File: config.mk
export PLATFORM = asap7
export DESIGN_NAME = iiitb_ptvm_multi
export DESIGN_NICKNAME = d
export VERILOG_FILES = /design/src/rtl/iiitb_ptvm_multi.sv
export SDC_FILE = /design/constraint.sdc
export NUM_CORES = 1
export LEC_CHECK = 0
export ABC_AREA = 1
export BUFFER_PORTS_ARGS = -buffer_cell BUFx2_ASAP7_75t_R
export CORE_MARGIN = 0.5
export CORE_UTILIZATION = 50
export CORNER = WC
export DETAILED_ROUTE_END_ITERATION = 10
export PLACE_DENSITY = 0.7
export SLEW_MARGIN = 20
export SYNTH_ARGS = -nofsm -noshare
export SYNTH_HDL_FRONTEND = slang
export SYNTH_SLANG_ARGS = --single-unit
File: constraint.sdc
# times in ps, capacitances in fF
create_clock -name clk -period 705 [get_ports clk]
set_input_delay 35.25 -clock clk [delete_from_list [all_inputs] [get_ports clk]]
set_output_delay 35.25 -clock clk [all_outputs]
set_load 2 [all_outputs]
File: src/rtl/iiitb_ptvm_multi.sv
// Multi-fare parking ticket vending machine: coin credit accumulation, fare sale,
// and greedy one-coin-per-cycle change return on overpayment, cancel or inactivity timeout.
module iiitb_ptvm_multi #(
  parameter int unsigned              CREDIT_W    = 8,
  parameter int unsigned              COIN1_VAL   = 5,
  parameter int unsigned              COIN2_VAL   = 10,
  parameter int unsigned              COIN3_VAL   = 20,
  parameter int unsigned              NUM_TICKETS = 4,
  parameter logic [8*NUM_TICKETS-1:0] PRICES      = {8'd50, 8'd40, 8'd25, 8'd15},
  parameter int unsigned              MAX_CREDIT  = 200,
  parameter int unsigned              TIMEOUT     = 255,
  localparam int unsigned             SEL_W       = $clog2(NUM_TICKETS)
) (
  input  logic                clk,
  input  logic                rst,
  input  logic [1:0]          in,
  input  logic                sel_valid,
  input  logic [SEL_W-1:0]    sel,
  input  logic                cancel,
  output logic                out,
  output logic [SEL_W-1:0]    out_type,
  output logic                sel_nack,
  output logic                coin_reject,
  output logic                change_valid,
  output logic [1:0]          change_coin,
  output logic [CREDIT_W-1:0] credit,
  output logic                busy
);

  localparam int unsigned IDLE_W = $clog2(TIMEOUT + 1);

  localparam logic [CREDIT_W-1:0] C1    = CREDIT_W'(COIN1_VAL);
  localparam logic [CREDIT_W-1:0] C2    = CREDIT_W'(COIN2_VAL);
  localparam logic [CREDIT_W-1:0] C3    = CREDIT_W'(COIN3_VAL);
  localparam logic [CREDIT_W:0]   MAX_C = (CREDIT_W + 1)'(MAX_CREDIT);
  localparam logic [IDLE_W-1:0]   TO_C  = IDLE_W'(TIMEOUT);

  typedef enum logic [1:0] {
    S_IDLE,
    S_COLLECT,
    S_VEND,
    S_CHANGE
  } state_e;

  state_e                state_q, state_d;
  logic [CREDIT_W-1:0]   credit_q, credit_d;
  logic [IDLE_W-1:0]     idle_q, idle_d;

  logic                  out_q, out_d;
  logic [SEL_W-1:0]      out_type_q, out_type_d;
  logic                  sel_nack_q, sel_nack_d;
  logic                  coin_reject_q, coin_reject_d;
  logic                  change_valid_q, change_valid_d;
  logic [1:0]            change_coin_q, change_coin_d;
  logic                  busy_q, busy_d;

  logic [CREDIT_W-1:0]   coin_val;
  logic [CREDIT_W:0]     coin_sum;
  logic [CREDIT_W-1:0]   price;
  logic                  sel_ok;
  logic                  coin_ok;
  logic                  nack;
  logic [CREDIT_W-1:0]   chg_val;
  logic [1:0]            chg_code;
  logic [IDLE_W-1:0]     idle_inc;
  logic                  timeout_hit;

  function automatic logic [CREDIT_W-1:0] price_of(input logic [SEL_W-1:0] idx);
    logic [CREDIT_W-1:0] p;
    p = '0;
    for (int unsigned i = 0; i < NUM_TICKETS; i++) begin
      if (idx == SEL_W'(i)) p = CREDIT_W'(PRICES[8*i +: 8]);
    end
    return p;
  endfunction

  // Event decode shared by the next-state and output logic.
  always_comb begin
    coin_val = '0;
    case (in)
      2'd1:    coin_val = C1;
      2'd2:    coin_val = C2;
      2'd3:    coin_val = C3;
      default: coin_val = '0;
    endcase
    coin_sum = {1'b0, credit_q} + {1'b0, coin_val};
    price    = price_of(sel);
    sel_ok   = (32'(sel) < NUM_TICKETS) && (credit_q >= price);

    // A coin is only taken when nothing else claims the cycle and it fits under the ceiling.
    coin_ok = (in != 2'd0) && !cancel && !sel_valid && (coin_sum <= MAX_C) &&
              ((state_q == S_IDLE) || (state_q == S_COLLECT));

    nack = sel_valid && ((state_q == S_IDLE) ||
                         ((state_q == S_COLLECT) && !cancel && !sel_ok));

    chg_val  = '0;
    chg_code = 2'd0;
    if (credit_q >= C3) begin
      chg_val  = C3;
      chg_code = 2'd3;
    end else if (credit_q >= C2) begin
      chg_val  = C2;
      chg_code = 2'd2;
    end else if (credit_q >= C1) begin
      chg_val  = C1;
      chg_code = 2'd1;
    end

    idle_inc    = idle_q + 1'b1;
    timeout_hit = (idle_inc == TO_C);
  end

  always_comb begin
    state_d  = state_q;
    credit_d = credit_q;
    idle_d   = idle_q;
    case (state_q)
      S_IDLE: begin
        if (coin_ok) begin
          credit_d = coin_sum[CREDIT_W-1:0];
          idle_d   = '0;
          state_d  = S_COLLECT;
        end
      end
      S_COLLECT: begin
        if (cancel) begin
          idle_d  = '0;
          state_d = S_CHANGE;
        end else if (sel_valid) begin
          idle_d = '0;
          if (sel_ok) begin
            credit_d = credit_q - price;
            state_d  = S_VEND;
          end
        end else if (coin_ok) begin
          credit_d = coin_sum[CREDIT_W-1:0];
          idle_d   = '0;
        end else if (credit_q == '0) begin
          idle_d  = '0;
          state_d = S_IDLE;
        end else if (timeout_hit) begin
          idle_d  = '0;
          state_d = S_CHANGE;
        end else begin
          idle_d = idle_inc;
        end
      end
      S_VEND: begin
        state_d = (credit_q != '0) ? S_CHANGE : S_IDLE;
      end
      S_CHANGE: begin
        // A residue smaller than the smallest coin is dropped so the FSM cannot stall.
        if ((chg_val == '0) || (credit_q == chg_val)) begin
          credit_d = '0;
          state_d  = S_IDLE;
        end else begin
          credit_d = credit_q - chg_val;
        end
      end
      default: begin
        credit_d = '0;
        idle_d   = '0;
        state_d  = S_IDLE;
      end
    endcase
  end

  always_comb begin
    out_d          = (state_d == S_VEND);
    out_type_d     = (state_d == S_VEND) ? sel : '0;
    sel_nack_d     = nack;
    coin_reject_d  = (in != 2'd0) && !coin_ok;
    change_valid_d = (state_q == S_CHANGE) && (chg_val != '0);
    change_coin_d  = (state_q == S_CHANGE) ? chg_code : 2'd0;
    busy_d         = (state_d == S_VEND) || (state_d == S_CHANGE);
  end

  always_ff @(posedge clk or negedge rst) begin
    if (!rst) begin
      state_q        <= S_IDLE;
      credit_q       <= '0;
      idle_q         <= '0;
      out_q          <= 1'b0;
      out_type_q     <= '0;
      sel_nack_q     <= 1'b0;
      coin_reject_q  <= 1'b0;
      change_valid_q <= 1'b0;
      change_coin_q  <= 2'd0;
      busy_q         <= 1'b0;
    end else begin
      state_q        <= state_d;
      credit_q       <= credit_d;
      idle_q         <= idle_d;
      out_q          <= out_d;
      out_type_q     <= out_type_d;
      sel_nack_q     <= sel_nack_d;
      coin_reject_q  <= coin_reject_d;
      change_valid_q <= change_valid_d;
      change_coin_q  <= change_coin_d;
      busy_q         <= busy_d;
    end
  end

  assign out          = out_q;
  assign out_type     = out_type_q;
  assign sel_nack     = sel_nack_q;
  assign coin_reject  = coin_reject_q;
  assign change_valid = change_valid_q;
  assign change_coin  = change_coin_q;
  assign credit       = credit_q;
  assign busy         = busy_q;

endmodule

==> results.toml, run 1 <==
[sta]
fmax_ghz = 1.53
min_period_over_period_pct = 92.9
maxSlewViolCount = 0
tns_ps = 0
finalHoldViolCount = 0
setup_viol = 0
period_needed_ps = 655
slew_headroom_pct = 42.9
fin_skew_ps = 8.17
rsz0062_at_grt = "false"
tightest_slew_ps = 183

[logic_synthesis]
yosysTopAreaCell = "DFFASRHQNx1"
synth_xor_area_share_pct = 6.08
synth_commonest_cells = "44 x NAND2x1, 42 x NOR2x1, 38 x INVx1, 36 x OAI21x1, 34 x AOI21x1"
yosys.area_share.adder_pct = 1.35
yosys.area_share.simple_pct = 33.0
async_flop_share_pct = 100
netlist.area_leader.share_pct = 21.7
ys_ff_latch = 26
yosys.cell_types.count = 42
avgSynthCellArea_um2 = 0.125
synthFlopType = "DFFASRHQNx1"
seq_area_frac_synth_pct = 21.7
netlist_instances = 364
synth_comb_area_leader = "simple AND/OR/NAND/NOR gates"
synthMostInstantiatedCell = "NAND2x1"
synth_area_um2 = 45.3
ys_top_cells_by_area = "DFFASRHQNx1 22%, OAI21x1 9.3%, AOI21x1 8.7%, NAND2x1 8.5%, NOR2x1 8.1%"
synth_compound_area_share_pct = 26.3
yosysWarnings = 1

[floorplan]
die_w_um = 10.5
core_um2 = 89.3
rows = 35
die_h_um = 10.5
io_pins = 25
dieArea_um2 = 111
initial_utilization_pct = 50.8

[detailed_routing]
vias = 3159
drt_pre_antenna_iters = 3
wl_per_cell_um = 1.79
vias_per_cell = 6.50
drt-initial-drc-count = 70
wirelength_um = 870
drcViolationCount = 0
antenna_left = 0

[clock_tree]
cts_htree_levels = 1
cts_tree = "done"
clk_path_buf_depth = 2
clk_pin_slew_ps = 71
insertion_delay_ps = 77
cts.sinks = 26
post-cts-setup-buffers = 0
cts_inserted_buffers = 3
clockRootBuffer = "BUFx2"

[global_route]
grt_pass1_vias = 3009
grt_pass1_wl_um = 1440
grtUsageTotal_pct = 10.2
grt-ovfl-total = 0
grt_start_max_net_pins = 27

[finish]
utilization_pct = 55.4
final_nets = 428
antenna_cells = 0
drive_gt1_share_pct = 27.2
n_fill_cell = 535
area_growth_pct = 9.07

[placement]
dp.final_hpwl_um = 733
gp_congestion = 0.546
portBuffers = 24

[setup_path]
critPathArrivalTime_ps = 701
endpoint_kind = "flop"
required_ps = 751
cp-start-kind = "flop"
path_max_fanout = 7
crit_type = "reg -> reg"

[status]
status = "finished clean"

[power_and_ir_drop]
peakVddDrop_uv = 2360
power.leakage_nw = 455
power.density_nw_per_um2 = 7610

[flow_run]
maxCapViolations = 0

[hold_path]
hold_path_class = "in -> reg"
per-stage QoR:
step / instances / hold slack, ps / power (mW) / instance area, µm² / setup WS, ps
floorplan: 389 / 7.00 / 0.328 / 46.4 / 110
global placement: 480 / 78.5 / 0.357 / 48.9 / 64.3
detailed placement: 480 / 78.1 / 0.359 / 48.9 / 65.5
CTS: 485 / 0.0384 / 0.377 / 49.4 / 53.2
global route: 486 / 0.995 / 0.394 / 49.4 / 23.6
finish: 486 / 3.21 / 0.376 / 49.4 / 50.1
cells in the final DEF, fill, tap and decap left out, types with 2 or more instances in the layout:
cell type,Yosys,final
NAND2x2,10,10
NAND2x1,44,44
AOI22x1,3,3
NAND3x1,8,8
INVx1,38,38
OAI21x1,36,36
BUFx2,4,41
NOR2x1,42,42
AND2x2,11,11
AOI21x1,34,34
OAI22x1,5,5
INVx2,8,8
OR3x1,11,11
XOR2x2,9,9
FAx1,3,3
AOI211x1,2,2
OA21x2,10,10
NOR2x2,3,3
TIEHIx1,1,26
NAND3x2,3,3
INVx4,3,3
NOR3x1,4,4
XNOR2x2,6,6
AND3x1,7,7
AO21x1,10,10
DFFASRHQNx1,26,26
where the power goes:
| group | internal, mW | switching (mW) | leakage (nW) |
|---|---|---|---|
| sequential | 0.0460 | 0.0180 | 55.9 |
| combinational | 0.117 | 0.177 | 393 |
| clock | 0.00720 | 0.0106 | 6.13 |
worst paths after layout:
check / startpoint / to / slack, ps / depth (start not counted)
min: cancel / state_q[0] / 3 / 3
min in group asynchronous: rst / credit[5] / 20 / 3
max reg2reg: credit[0] / idle_q[5] / 50 / 14
min reg2reg: idle_q[7] / idle_q[7] / 82 / 1
max: credit[0] / idle_q[5] / 50 / 14
max in group asynchronous: rst / change_coin[1] / 636 / 3
logic make-up (layout without fill, tap and decap cells):
logic type,after synthesis,after routing
AOI/OAI and AO/OA,103,103
xor gates and xnor gates,17,17
adders and majority gates,3,3
buffers and inverters,69,96
DFF,26,26
other,1,26
and+or+nand+nor,145,145
state kept, by name, summed over array words and instances (netlist names):
name	flops
change_valid	1
busy	1
sel_nack	1
coin_reject	1
state_q	1
change_coin	2
credit	8
out_type	2
idle_q	8
out	1
repair_timing:
action                                 CTS  global route
gates resized for setup                  0             0
hold buffers                             1             1
endpoints found under the hold margin   26             1
worst max-delay path, stage by stage, from the launching register on:
cell and delay (ps):
DFFASRHQNx1 167, INVx11 31, NAND3x1 38, AOI21x1 45
NAND2x2 33, INVx2 15, AOI21x1 38, NAND2x2 28
INVx3 17, NOR2x1 18, OAI21x1 72, NAND2x2 35
NOR2x2 32, INVx4 22, OAI22x1 23
per-layer routing:
layer	wire length, µm	track usage (%)
M2	333	24.2
M7	0	0
M6	0	0
M3	465	22.3
M4	60	1.10
M5	10	1.45
final cells by class:
| type | count | area, µm² | area share [%] |
|---|---|---|---|
| clock buffers | 4 | 0.394 | 0.796 |
| inverters | 53 | 2.90 | 5.87 |
| multi-input cells | 268 | 30.3 | 61.2 |
| flip-flops and latches | 26 | 9.86 | 19.9 |
| well taps | 70 | 2.04 | 4.13 |
| tie cells | 26 | 1.14 | 2.30 |
| repair buffers | 39 | 2.86 | 5.78 |
Power figures use the tool's default switching activity.
==> run 2: changes to the inputs <==
- CELL_PAD_IN_SITES_DETAIL_PLACEMENT: unset -> 2
- CELL_PAD_IN_SITES_GLOBAL_PLACEMENT: unset -> 2
- CORE_UTILIZATION: 50 -> 40
- CTS_CLUSTER_DIAMETER: unset -> 20
- PLACE_DENSITY: 0.7 -> unset
- PLACE_DENSITY_LB_ADDON: unset -> 0.1
==> run 2 against run 1 <==
Compared with the run above: sequential cell count is the same; clock-buffer cell count is the same; first-iteration DRC count down 43%; worst setup slack better by 3.5 ps.
==> results.toml, run 2 (synthesis gave the netlist of run 1 again) <==
[floorplan]
core_um2 = 111
dieArea_um2 = 136
die_h_um = 11.6
die_w_um = 11.6
initial_utilization_pct = 40.7
io_pins = 25
rows = 39

[setup_path]
worstPathCellList = "INVx4, OAI21x1, AOI21x1, NAND2x2, INVx2, AOI21x1, NAND2x1, AOI21x1, AOI21x1, NOR2x1, NOR2x1, AOI21x1, AOI21x1"
cp_slowest_cell = "DFFASRHQNx1"
path_max_fanout = 11
crit_type = "reg -> reg"
reg2reg_to = "credit[5]"
critPathMaxStageDelay_ps = 154
ff2ff_path_depth = 13
critPathArrivalTime_ps = 709
cp-start-kind = "flop"
required_ps = 762
crit_top_cell = "AOI21x1"
endpoint_kind = "flop"
r2r_slack_ps = 54
r2r_start = "credit[3]"

[flow_run]
maxCapViolations = 0

[detailed_routing]
vias = 3191
vias_per_cell = 6.46
antenna_left = 0
drcViolationCount = 0
wirelength_um = 1060
drt-initial-drc-count = 40
drt_pre_antenna_iters = 4
wl_per_cell_um = 2.14

[clock_tree]
cts_htree_levels = 1
clk_path_buf_depth = 2
clockRootBuffer = "BUFx2"
clk_pin_slew_ps = 77
cts_tree = "done"
cts-resized-gates = 0
cts_inserted_buffers = 3
insertion_delay_ps = 82
cts.sinks = 26

[hold_path]
min_path_cells = 3
min_from = "sel[0]"
hold_path_class = "in -> reg"
holdPathEnd = "out_type[0]"

[finish]
stdcell_count = 494
area_growth_pct = 9.59
antenna_cells = 0
drive_gt1_share_pct = 27.2
final_common_cell = "NAND2x1"
final_cell_mix = "44 x NAND2x1, 42 x NOR2x1, 41 x BUFx2"
final_nets = 428

[status]
status = "finished clean"

[sta]
fin_skew_ps = 8.55
period_needed_ps = 651
maxSlewViolCount = 0
tightest_slew_ps = 197
tns_ps = 0
setup_viol = 0
fmax_ghz = 1.54
min_period_over_period_pct = 92.4
rsz0062_at_grt = "false"
slew_headroom_pct = 38.3
finalHoldViolCount = 0

[global_route]
grt_pass1_vias = 3208
grtUsageTotal_pct = 10.1
grt-ovfl-total = 0
grt_pass1_wl_um = 1700
grt_start_max_net_pins = 23

[placement]
place_inst = 485
dp.final_hpwl_um = 863
portBuffers = 24
gp_congestion = 0.587

[power_and_ir_drop]
peakVddDrop_uv = 2690
power.leakage_nw = 454
power.density_nw_per_um2 = 7640
run 2: cell counts in the layout (fill, tap and decap cells not counted):
Identical to the previous run, type by type.
run 2: cell type report:
| class | count | area (µm²) |
|---|---|---|
| Clock buffer | 4 | 0.394 |
| Fill cell | 786 | 61.8 |
| Multi-Input combinational cell | 268 | 30.3 |
| Timing Repair Buffer | 39 | 2.86 |
| Tie cell | 26 | 1.14 |
| Tap cell | 78 | 2.27 |
| Sequential cell | 26 | 9.86 |
| Inverter | 53 | 2.90 |
run 2: worst max-delay path: cells and delay by family (launching register included):
| family | cells | cell delay (ps) |
|---|---|---|
| and+or+nand+nor | 4 | 140 |
| AOI/OAI and AO/OA | 7 | 273 |
| DFF | 1 | 154 |
| buffers and inverters | 2 | 55 |
run 2: stage by stage:
stage	power (mW)	area [µm²]	hold slack, ps	util [%]	worst slack, ps
after global placement	0.361	48.9	81.0	43.9	57.4
after detailed placement	0.364	48.9	80.5	43.9	48.3
final	0.379	49.7	7.94	44.6	53.5
after floorplan	0.328	46.4	7.00	-	110
after global routing	0.400	49.7	5.66	44.6	10.8
after CTS	0.383	49.5	0.854	44.4	45.2
run 2: how the worst max path moves through the flow:
| stage | startpoint | endpoint | slack, ps |
|---|---|---|---|
| 5_1_grt | credit[3] | credit[6] | 11 |
| 3_5_place_dp | credit[4] | credit[6] | 48 |
| 6_report | credit[3] | credit[5] | 54 |
| 3_3_place_gp | credit[4] | credit[5] | 57 |
| 2_1_floorplan | credit[2] | idle_q[1] | 110 |
| 4_1_cts | credit[3] | credit[5] | 45 |
run 2: layer usage:
layer	part of all wire [%]	routed length, µm	global-route usage [%]
M4	3.3	35	1.21
M7	0	0	0
M6	0	0	0
M2	42	439	23.5
M3	53	561	22.1
M5	1.9	20	2.02
run 2: timing repair:
action | 4_1_cts | 5_1_grt
endpoints found under the setup margin | 0 | 0
hold buffers | 3 | 2
endpoints found under the hold margin | 26 | 2
setup buffers | 0 | 0
run 2: power breakdown:
| part | switching (mW) | leakage [nW] | internal [mW] |
|---|---|---|---|
| Combinational | 0.180 | 392 | 0.116 |
| Clock | 0.0116 | 6.13 | 0.00721 |
| Sequential | 0.0185 | 55.9 | 0.0460 |
| Total | 0.210 | 454 | 0.169 |
